## src/rtl/gpu_param_instruction_fifo.sv

```systemverilog
// First-word-fall-through instruction FIFO between the APB command decoder and the rasteriser.
// Any depth (wrap is explicit), programmable almost-full margin, sync flush, sticky errors.
module gpu_param_instruction_fifo #(
  parameter int DATA_WIDTH = 79,
  parameter int DEPTH      = 8,
  parameter int AF_MARGIN  = 1,
  localparam int CW        = $clog2(DEPTH + 1)
) (
  input  logic                  clk,
  input  logic                  n_rst,
  input  logic                  flush_i,
  input  logic                  push_i,
  input  logic [DATA_WIDTH-1:0] wr_data_i,
  input  logic                  pop_i,
  input  logic                  err_clr_i,
  output logic [DATA_WIDTH-1:0] rd_data_o,
  output logic                  empty_o,
  output logic                  full_o,
  output logic                  almost_full_o,
  output logic [CW-1:0]         count_o,
  output logic                  overflow_o,
  output logic                  underflow_o
);

  localparam int PW = (DEPTH > 1) ? $clog2(DEPTH) : 1;
  localparam logic [PW-1:0] LAST_IDX = PW'(DEPTH - 1);
  localparam logic [CW-1:0] FULL_LVL = CW'(DEPTH);
  localparam logic [CW-1:0] AF_LVL   = CW'(DEPTH - AF_MARGIN);

  logic [DATA_WIDTH-1:0] mem [DEPTH];
  logic [PW-1:0]         rd_ptr;
  logic [PW-1:0]         wr_ptr;
  logic [CW-1:0]         count;
  logic                  push_acc;
  logic                  pop_acc;

  // Status comes only from the registered count, never from push_i/pop_i.
  assign empty_o       = (count == '0);
  assign full_o        = (count == FULL_LVL);
  assign almost_full_o = (count >= AF_LVL);
  assign count_o       = count;
  assign rd_data_o     = empty_o ? '0 : mem[rd_ptr];

  // A full FIFO still accepts a push when the head is popped in the same cycle.
  assign pop_acc  = pop_i & ~empty_o;
  assign push_acc = push_i & (~full_o | pop_i);

  function automatic logic [PW-1:0] next_ptr(input logic [PW-1:0] p);
    return (p == LAST_IDX) ? '0 : p + PW'(1);
  endfunction

  always_ff @(posedge clk or negedge n_rst) begin
    if (!n_rst) begin
      rd_ptr <= '0;
      wr_ptr <= '0;
      count  <= '0;
    end else if (flush_i) begin
      rd_ptr <= '0;
      wr_ptr <= '0;
      count  <= '0;
    end else begin
      if (push_acc) wr_ptr <= next_ptr(wr_ptr);
      if (pop_acc)  rd_ptr <= next_ptr(rd_ptr);
      if (push_acc && !pop_acc)      count <= count + CW'(1);
      else if (pop_acc && !push_acc) count <= count - CW'(1);
    end
  end

  always_ff @(posedge clk) begin
    if (push_acc && !flush_i) mem[wr_ptr] <= wr_data_i;
  end

  // Set wins over clear; flush leaves the flags alone.
  always_ff @(posedge clk or negedge n_rst) begin
    if (!n_rst) begin
      overflow_o  <= 1'b0;
      underflow_o <= 1'b0;
    end else begin
      if (push_i && full_o && !pop_i) overflow_o <= 1'b1;
      else if (err_clr_i)             overflow_o <= 1'b0;
      if (pop_i && empty_o)           underflow_o <= 1'b1;
      else if (err_clr_i)             underflow_o <= 1'b0;
    end
  end

endmodule

```

## config.mk

```make
export PLATFORM = ihp-sg13g2
export DESIGN_NAME = gpu_param_instruction_fifo
export DESIGN_NICKNAME = d
export VERILOG_FILES = /design/src/rtl/gpu_param_instruction_fifo.sv
export SDC_FILE = /design/constraint.sdc
export NUM_CORES = 1
export LEC_CHECK = 0
export BUFFER_PORTS_ARGS = -buffer_cell sg13g2_buf_2
export CORE_MARGIN = 22
export CORE_UTILIZATION = 35
export DETAILED_ROUTE_END_ITERATION = 10
export PLACE_DENSITY_LB_ADDON = 0.12
export SLEW_MARGIN = 20
export SYNTH_ARGS = -nofsm -noshare
export SYNTH_HDL_FRONTEND = slang
export SYNTH_SLANG_ARGS = --single-unit
```

## constraint.sdc

```tcl
create_clock -name clk -period 3.1 [get_ports clk]
set_input_delay 0.155 -clock clk [delete_from_list [all_inputs] [get_ports clk]]
set_output_delay 0.155 -clock clk [all_outputs]
set_load 0.02 [all_outputs]
```

==> flow_metrics.py, run 1 <==
metrics = {
    "worst_setup_path": {
        "reg2reg_depth": 8,
        "cp.arrival_ns": 2.17,
        "crit_slowest_cell": "buf_2",
        "worstPathRequired_ns": 2.94,
        "critPathTopFamily": "buffers and inverters",
        "crit_type": "flip-flop to output port",
        "rr_startpoint": "count_o[2]",
        "worst-path-max-fanout": 8,
        "cp-end-kind": "output port",
        "critPathMostFrequentCell": "buf_2",
        "r2r-end": "mem[3][9]",
        "reg2reg_setup_slack_ns": 0.99,
        "path_cells": "buf_1 > or4_1 > inv_1 > nor2_1 > buf_2 > buf_2 > buf_2 > a21o_1 > buf_2",
        "startpoint_type": "flip-flop",
        "critPathBufInv": 6,
        "slowest_delay_ns": 0.29,
    },
    "min_path": {
        "holdPathStages": 2,
        "min_path_type": "input port to flip-flop",
        "hold_start": "wr_data_i[72]",
        "min_to": "mem[1][72]",
    },
    "clocking": {
        "cts_made_buffers": 98,
        "root_buffer": "buf_16",
        "cts_resized": 0,
        "clockBufferDepth": 3,
        "cts-htree-levels": 4,
        "clock-sinks": 644,
        "cts_hold_buf": 44,
        "clk_latency_ns": 0.35,
        "postCtsSetupBuffers": 0,
        "clk_pin_slew_ns": 0.03,
        "tritoncts": "built",
    },
    "die": {
        "initial_core_util_pct": 35.4,
        "die_y_um": 438,
        "taps": 0,
        "core-area_um2": 153000,
        "die-area_um2": 192000,
        "io_pins": 173,
        "num_rows": 103,
        "fp.dieW_um": 438,
    },
    "grt": {
        "grt_use_metal3_pct": 12.1,
        "grt_pass1_vias": 19100,
        "grt_overflow": 0,
        "grt_max_degree": 17,
        "metal2_usage_pct": 15.8,
        "grt.busiest_layer": "Metal2",
        "grtUsagemetal4_pct": 0,
        "gr-usage-all-layers_pct": 6.88,
        "grt_first_pass_wirelength_um": 151000,
        "antenna_found_initial": 1,
    },
    "placed_design": {
        "dpl.hpwl_um": 75000,
        "io_buffer_count": 172,
        "gp_congestion": 0.496,
    },
    "timing": {
        "post-route-period-util_pct": 75.0,
        "skew_ns": 0.00948,
        "worst_pin_slew_ns": 0.599,
        "fanout_violations": 1,
        "hold_violations": 0,
        "rsz0062_at_grt": "no",
        "slew_headroom_pct": 76.1,
        "finalSetupTns_ns": 0,
        "fin_crit_ns": 2.32,
        "drv_slew": 0,
        "max_freq_mhz": 430,
        "setup_viol": 0,
    },
    "synth": {
        "synth-main-ff-cell": "dfrbpq_1",
        "synth-seq-cells": 644,
        "synthCells": 1900,
        "synth.distinct_cells": 33,
        "yosysWarnings": 1,
        "avgSynthCellArea_um2": 28.6,
        "ys_seq_area_share_pct": 58.1,
        "synth_area_um2": 54300,
    },
    "finish": {
        "areaGrowthSynthToFinish_pct": 20.4,
        "fillers": 8719,
        "insertedDiodeCount": 0,
        "drive_above_1_share_pct": 11.6,
        "utilization_pct": 42.6,
        "layout.nets": 2918,
    },
    "routing": {
        "drtIter0Drc": 473,
        "drtAntennaViolNets": 0,
        "firstDrtPassIters": 4,
        "vias": 16400,
        "totalWireLength_um": 101000,
        "drc": 0,
        "vias_per_cell": 5.77,
        "routedWlPerCell_um": 35.6,
    },
    "power": {
        "p_int_mw": 19.2,
        "p_sw_share_pct": 16.7,
        "p_per_area_nw_per_um2": 353,
        "peakVddDrop_mv": 3.48,
        "total_leakage_power_nw": 5940,
        "combPwrFrac_pct": 9.3,
        "p_switching_mw": 3.84,
        "clock_power_share_pct": 34.5,
        "finalPower_mw": 23.0,
        "seqPwrFrac_pct": 56.2,
    },
    "outcome": {
        "status": "complete, but fails checks",
        "violations": "fanout limit",
    },
    "run": {
        "maxCapViolCount": 0,
    },
}
## state kept, by name, indices dropped and copies added (netlist names)
| name | count |
|---|---|
| mem | 632 |
| count_o | 4 |
| rd_ptr | 3 |
| wr_ptr | 3 |
| overflow_o | 1 |
| underflow_o | 1 |
## per-layer routing
layer / part of all wire [%] / wire length, um
Metal3: 48 / 48900
Metal2: 51 / 51900
Metal4: 0.41 / 417
Metal5: 0.021 / 21
## cells in the final DEF (no fill, tap or decap), drive strengths merged, types with 3 or more instances in the layout
cell type,netlist,layout
nor2,14,14
nor2b,85,85
dlygate4sd3,0,53
a21o,81,81
or3,3,3
or2,3,3
dfrbpq,644,644
nand2,5,5
nand3,7,7
mux2,634,634
mux4,158,158
nand2b,3,3
buf,222,484
tiehi,1,632
o21ai,8,8
nor4,4,4
a21oi,5,5
xor2,4,4
nor3,3,3
inv,6,7
## per-stage QoR
stage          setup WS, ns  cells  area (um^2)  hold slack (ns)
4_1_cts               0.657   2838        65200         0.000216
5_1_grt               0.506   2847        65300          0.00307
6_report              0.775   2847        65300           0.0736
2_1_floorplan          1.78   2531        58800            0.252
3_3_place_gp          0.952   2680        59300            0.308
3_5_place_dp          0.906   2680        59300            0.309
## cells in the mapped netlist, types with 3 or more instances
library cell / count / area share [%]
nand3_1: 7 / 0.12
buf_1: 110 / 1.5
mux2_1: 634 / 21
nor2_1: 10 / 0.13
xor2_1: 4 / 0.11
or2_1: 3 / 0.050
dfrbpq_1: 644 / 58
nor4_1: 4 / 0.080
buf_16: 8 / 0.67
nor2_2: 4 / 0.080
nor2b_1: 84 / 1.4
nand2b_1: 3 / 0.050
buf_2: 37 / 0.62
or3_1: 3 / 0.070
inv_1: 6 / 0.060
a21o_1: 81 / 1.9
o21ai_1: 8 / 0.13
buf_8: 21 / 0.91
nand2_1: 5 / 0.067
a21oi_1: 5 / 0.084
mux4_1: 158 / 11
buf_4: 46 / 1.2
## worst register-to-register path: stages, from the launching register on
cell and delay, ns:
dfrbpq_1 0.25, or3_1 0.17, nor3_2 0.09, buf_1 0.17, nor3_1 0.52, buf_8 0.22, buf_2 0.18, buf_2 0.19
mux2_1 0.19
## cell families (layout without fill, tap and decap cells)
group                  Yosys count  after routing  share of synthesized area, %
XOR/XNOR                         4              4                         0.107
multiplexers                   792            792                          32.3
AO/OA/AOI/OAI                   97             97                          2.19
other                            1            632                        0.0134
AND/OR/NAND/NOR                134            134                          2.29
flip-flops                     644            644                          58.1
buffers and inverters          228            544                          4.96
## how the worst max path moves through the flow
| stage | start | endpoint | slack [ns] | cells past startpoint |
|---|---|---|---|---|
| 3_5_place_dp | count_o[2] | mem[3][25] | 0.91 | 8 |
| 2_1_floorplan | count_o[1] | rd_data_o[68] | 1.78 | 9 |
| 5_1_grt | count_o[3] | rd_data_o[29] | 0.51 | 9 |
| 3_3_place_gp | count_o[0] | mem[3][23] | 0.95 | 8 |
| 4_1_cts | count_o[1] | rd_data_o[33] | 0.66 | 9 |
| 6_report | count_o[1] | rd_data_o[33] | 0.78 | 9 |
## power groups by stage
stage | Sequential (mW) | Combinational [mW] | Clock, mW
floorplan | 12.9 | 1.65 | 0
global placement | 13.0 | 2.11 | 0
detailed placement | 13.0 | 2.12 | 0
CTS | 13.0 | 2.18 | 8.04
global route | 13.0 | 2.35 | 8.34
finish | 12.9 | 2.14 | 7.94
## layout make-up
cell class | count | area (um^2) | share of cell area (%)
Clock inverter | 1 | 10.9 | 0.0167
Tie cell | 632 | 4590 | 7.02
Multi-Input combinational cell | 1027 | 20000 | 30.6
Sequential cell | 644 | 31500 | 48.3
Inverter | 6 | 32.7 | 0.0500
Timing Repair Buffer | 424 | 3990 | 6.10
Clock buffer | 113 | 5130 | 7.85
(Power assumes the default switching activity.)
==> run 2, diff against run 1 <==
- clock period: 3.1 -> 2.3 ns (I/O delays scaled with it)
==> run 2 against run 1 <==
  * Sequential power is 35% higher
  * Sequential cell count stayed put
  * Worst hold slack better by 0.042 ns
  * Sequential share of layout area is 0.68 points lower
  * First-iteration DRC count is 15% higher
  * Clock power is 35% higher
  * Worst setup slack worse by 0.53 ns
  * Cell count is 2.0% higher
  * The flow still finishes with violations (fanout limit)
  * Via count is 1.2% higher
  * Highest routed layer unchanged
  * Non-clock buffer count is 56 higher
  * Die area stayed put
==> flow_metrics.py, run 2 (synthesis results as in run 1) <==
metrics = {
    "routing": {
        "totalWireLength_um": 104000,
        "drc": 0,
        "drtIter0Drc": 545,
        "firstDrtPassIters": 4,
        "vias_per_cell": 5.73,
        "vias": 16600,
        "drtAntennaViolNets": 0,
        "routedWlPerCell_um": 35.8,
    },
    "worst_setup_path": {
        "startpoint_type": "flip-flop",
        "worst-path-max-fanout": 8,
        "cp.arrival_ns": 1.94,
        "worstPathRequired_ns": 2.18,
        "cp-end-kind": "output port",
        "crit_type": "flip-flop to output port",
    },
    "timing": {
        "worst_pin_slew_ns": 0.434,
        "fanout_violations": 1,
        "drv_slew": 0,
        "skew_ns": 0.00912,
        "max_freq_mhz": 486,
        "rsz0062_at_grt": "no",
        "post-route-period-util_pct": 89.5,
        "finalSetupTns_ns": 0,
        "hold_violations": 0,
        "slew_headroom_pct": 82.7,
        "setup_viol": 0,
        "fin_crit_ns": 2.06,
    },
    "finish": {
        "layout.nets": 2974,
        "layout_commonest_cell": "dfrbpq_1",
        "drive_above_1_share_pct": 12.7,
        "regMostFlops": "mem",
        "insertedDiodeCount": 0,
        "utilization_pct": 43.2,
        "final_cell_mix": "644 x dfrbpq_1, 634 x mux2_1, 632 x tiehi",
        "largest_reg_flops": 632,
        "areaGrowthSynthToFinish_pct": 22.1,
    },
    "die": {
        "taps": 0,
        "num_rows": 103,
        "core-area_um2": 153000,
        "io_pins": 173,
        "fp.dieW_um": 438,
        "die-area_um2": 192000,
        "die_y_um": 438,
        "initial_core_util_pct": 35.4,
    },
    "power": {
        "clock_power_share_pct": 34.3,
        "p_sw_share_pct": 16.7,
        "p_int_mw": 25.9,
        "p_switching_mw": 5.18,
        "seqPwrFrac_pct": 56.1,
        "peakVddDrop_mv": 5.70,
        "combPwrFrac_pct": 9.6,
        "total_leakage_power_nw": 5920,
        "p_per_area_nw_per_um2": 469,
    },
    "grt": {
        "antenna_found_initial": 1,
        "grt_overflow": 0,
        "grt_pass1_vias": 19300,
        "grt_first_pass_wirelength_um": 154000,
        "grt_max_degree": 17,
        "gr-usage-all-layers_pct": 7.08,
    },
    "outcome": {
        "violations": "fanout limit",
        "status": "complete, but fails checks",
    },
    "run": {
        "maxCapViolCount": 0,
    },
    "clocking": {
        "root_buffer": "buf_16",
        "clk_pin_slew_ns": 0.03,
        "cts_made_buffers": 98,
        "clock-sinks": 644,
        "tritoncts": "built",
        "postCtsSetupBuffers": 0,
        "clockBufferDepth": 3,
        "cts-htree-levels": 4,
        "clk_latency_ns": 0.35,
    },
    "min_path": {
        "min_path_type": "input port to flip-flop",
    },
    "placed_design": {
        "dpl.hpwl_um": 76100,
        "io_buffer_count": 172,
        "gp_congestion": 0.495,
    },
}
[run 2: cell types whose count changed in the layout (fill, tap and decap cells not counted)]
cell / change
buf_8: +11
dlygate4sd3_1: +30
buf_2: +22
nand2_2: +1
buf_4: +4
nand2_1: -1
buf_1: -11
[run 2: final timing paths]
kind,from,cells past startpoint,slack (ns),to
worst max register to register,count_o[2],7,0.45,mem[0][54]
min in group asynchronous,n_rst,2,0.39,overflow_o
max in group asynchronous,n_rst,3,1.57,count_o[1]
worst min-delay path,push_i,4,0.12,wr_ptr[1]
worst min register to register,mem[2][34],1,0.31,mem[2][34]
worst max-delay path,count_o[3],10,0.24,rd_data_o[55]
[run 2: power groups by stage]
stage / Clock [mW] / Sequential [mW] / Combinational [mW]
floorplan: 0 / 17.4 / 2.22
global placement: 0 / 17.5 / 2.92
detailed placement: 0 / 17.6 / 2.92
CTS: 10.8 / 17.4 / 3.04
global route: 11.3 / 17.5 / 3.27
finish: 10.7 / 17.4 / 2.98
[run 2: critical path: stages (launching register included)]
cell and delay, ns:
dfrbpq_1 0.23, buf_1 0.14, or4_1 0.17, inv_1 0.14, nor2_1 0.12, buf_8 0.14
buf_8 0.10, buf_2 0.13, buf_2 0.17, a21o_1 0.15, buf_2 0.11
[run 2: layout make-up]
cell class | instances | area, um^2
inverters | 6 | 32.7
fillers | 8644 | 87000
multi-input cells | 1027 | 20000
clock buffers | 113 | 5130
repair buffers | 480 | 4910
tie cells | 632 | 4590
clock inverters | 1 | 10.9
flip-flops and latches | 644 | 31500
[run 2: what timing repair did]
| action | in CTS | in global routing |
|---|---|---|
| setup endpoints to repair | 0 | 15 |
| endpoints found under the hold margin | 624 | 0 |
| hold buffers | 83 | 0 |
| gates resized for setup | 0 | 2 |
[run 2: metal layers]
metal | vias to the layer above | GRT usage (%) | share of wire [%] | routed length (um)
Metal1 | 8965 | - | - | -
Metal2 | 7605 | 16.1 | 51 | 53300
Metal3 | 63 | 12.5 | 48 | 50200
Metal4 | 2 | 0 | 0.47 | 493
Metal5 | - | 0 | 0.013 | 13
[run 2: stage by stage]
step	cells	area, um^2	setup slack [ns]	hold slack, ns	power (mW)
after CTS	2903	66200	0.0832	0.0537	31.3
final	2903	66200	0.242	0.116	31.1
after detailed placement	2706	59700	0.398	0.280	20.5
after floorplan	2531	58800	0.996	0.212	19.6
after global placement	2705	59700	0.464	0.281	20.4
after global routing	2903	66200	0.00879	0.0703	32.1
==> run 3, diff against run 2 <==
- CELL_PAD_IN_SITES_DETAIL_PLACEMENT: unset -> 1
- CELL_PAD_IN_SITES_GLOBAL_PLACEMENT: unset -> 2
- clock period: 2.3 -> 1.9 ns (I/O delays scaled with it)
==> run 3 against run 2 <==
  * The run still ends with fanout limit unresolved
  * Via count increased by 0.28%
  * Register-to-register slack worse by 0.23 ns
  * Combinational power increased by 21%
  * Worst setup slack got worse by 0.090 ns
  * Routed wire length grew 0.44%
  * Clock power grew 21%
  * Worst hold slack worse by 0.012 ns
  * Die area unchanged
  * Critical path type unchanged
  * Critical endpoint is now rd_data_o[15]
  * Largest power group unchanged
==> flow_metrics.py, run 3 (synthesis results as in run 1) <==
metrics = {
    "power": {
        "p_int_mw": 31.4,
        "p_per_area_nw_per_um2": 566,
        "combPwrFrac_pct": 9.6,
        "p_sw_share_pct": 16.6,
        "p_switching_mw": 6.27,
        "total_leakage_power_nw": 5710,
        "seqPwrFrac_pct": 56.1,
        "peakVddDrop_mv": 15.3,
        "clock_power_share_pct": 34.3,
    },
    "placed_design": {
        "placed_area_um2": 60000,
        "gp_congestion": 0.489,
        "dpl.hpwl_um": 77500,
        "io_buffer_count": 172,
    },
    "finish": {
        "regMostFlops": "mem",
        "largest_reg_flops": 632,
        "multi_input_area_um2": 20000,
        "final_cell_mix": "642 x dfrbpq_1, 634 x mux2_1, 632 x tiehi",
        "fillers": 9255,
        "areaGrowthSynthToFinish_pct": 22.6,
        "layout_commonest_cell": "dfrbpq_1",
        "layout.nets": 2970,
        "insertedDiodeCount": 0,
        "regArea_um2": 31600,
        "final_cell_area_um2": 66500,
        "drive_above_1_share_pct": 14.3,
    },
    "timing": {
        "worst_pin_slew_ns": 0.401,
        "finalSetupTns_ns": 0,
        "max_freq_mhz": 572,
        "fanout_violations": 1,
        "drv_slew": 0,
        "hold_violations": 0,
        "slew_headroom_pct": 84.0,
        "rsz0062_at_grt": "no",
        "setup_viol": 0,
        "skew_ns": 0.00716,
        "post-route-period-util_pct": 92.0,
        "fin_crit_ns": 1.75,
    },
    "die": {
        "num_rows": 103,
        "core-area_um2": 153000,
        "io_pins": 173,
        "initial_core_util_pct": 35.4,
        "die-area_um2": 192000,
        "taps": 0,
        "fp.dieW_um": 438,
        "die_y_um": 438,
    },
    "run": {
        "maxCapViolCount": 0,
    },
    "grt": {
        "grt_first_pass_wirelength_um": 156000,
        "grt_max_degree": 17,
        "gr-usage-all-layers_pct": 7.10,
        "grt_overflow": 0,
        "grt_pass1_vias": 19500,
        "antenna_found_initial": 0,
    },
    "routing": {
        "drc": 0,
        "drtIter0Drc": 393,
        "routedLengthmetal2_um": 53900,
        "routedWlPerCell_um": 36.0,
        "totalWireLength_um": 104000,
        "drtAntennaViolNets": 0,
        "wl_metal3_um": 50100,
        "firstDrtPassIters": 4,
        "routed-wl-metal4_um": 510,
        "vias_per_cell": 5.75,
        "vias": 16700,
    },
    "outcome": {
        "status": "complete, but fails checks",
        "violations": "fanout limit",
    },
    "worst_setup_path": {
        "cp-startpoint": "rd_ptr[2]",
        "worst-path-max-fanout": 8,
        "path_cells": "buf_8 > buf_4 > buf_2 > mux4_1 > nor2b_1 > a21o_1 > buf_2",
        "slowest_delay_ns": 0.29,
        "critPathTopFamily": "buffers and inverters",
        "critPathMostFrequentCell": "buf_2",
        "cp-end-kind": "output port",
        "critPathBufInv": 4,
        "startpoint_type": "flip-flop",
        "cp.arrival_ns": 1.65,
        "crit_type": "flip-flop to output port",
        "rr_startpoint": "count_o[0]",
        "crit_slowest_cell": "mux4_1",
        "worstPathRequired_ns": 1.80,
    },
    "clocking": {
        "clk_pin_slew_ns": 0.02,
        "root_buffer": "buf_16",
        "cts_made_buffers": 98,
        "clk_latency_ns": 0.35,
        "clockBufferDepth": 3,
        "tritoncts": "built",
        "clock-sinks": 644,
        "cts-htree-levels": 4,
    },
    "min_path": {
        "min_path_type": "input port to flip-flop",
        "hold_start": "push_i",
    },
}
run 3: changes by cell type in the layout (fill, tap and decap cells not counted), sizes merged:
cell,previous run,this run
buf,510,506
run 3: repair_timing:
item	4_1_cts	5_1_grt
pin swaps	1	1
endpoints found under the hold margin	640	0
gates resized for setup	10	15
hold buffers	83	0
setup endpoints to repair	67	103
setup buffers	2	0
gates cloned	0	0
run 3: metal layers:
layer,vias up,GRT usage [%],part of all wire (%)
Metal5,-,0,0
Metal3,45,12.5,48
Metal4,0,0.0637,0.49
Metal2,7685,16.2,52
Metal1,8951,-,-
run 3: final cells by class:
| class | instances | share of cell area [%] |
|---|---|---|
| flip-flops and latches | 644 | 47.4 |
| inverters | 6 | 0.0491 |
| tie cells | 632 | 6.89 |
| repair buffers | 476 | 7.84 |
| clock buffers | 113 | 7.70 |
| clock inverters | 1 | 0.0164 |
| multi-input cells | 1027 | 30.1 |
run 3: final timing paths:
check	end	slack [ns]	cells past startpoint
max	rd_data_o[15]	0.15	7
min	wr_ptr[1]	0.10	4
max reg2reg	mem[4][17]	0.22	6
min reg2reg	mem[3][51]	0.31	1
max in group asynchronous	rd_ptr[2]	1.17	3
min in group asynchronous	wr_ptr[2]	0.41	2
run 3: worst min-delay path: stages:
cell and delay (ns):
buf_2 0.10, nand2_1 0.07, or3_1 0.08, a21oi_1 0.06
run 3: metrics by stage:
step / util, % / power [mW] / std cells / setup WS [ns] / hold WS, ns
after global routing: 43.4 / 38.8 / 2899 / 0.00490 / 0.0755
after global placement: 39.1 / 24.7 / 2700 / 0.0865 / 0.280
final: 43.4 / 37.6 / 2899 / 0.152 / 0.104
after CTS: 43.4 / 37.9 / 2899 / 0.00514 / 0.0407
after floorplan: - / 23.7 / 2531 / 0.596 / 0.192
after detailed placement: 39.1 / 24.8 / 2700 / 0.0568 / 0.291
run 3: power groups by stage:
stage,clock (mW),sequential (mW),combinational [mW]
4_1_cts,13.1,21.1,3.69
6_report,12.9,21.1,3.61
3_5_place_dp,0,21.3,3.52
3_3_place_gp,0,21.2,3.50
5_1_grt,13.6,21.2,3.96
2_1_floorplan,0,21.0,2.69
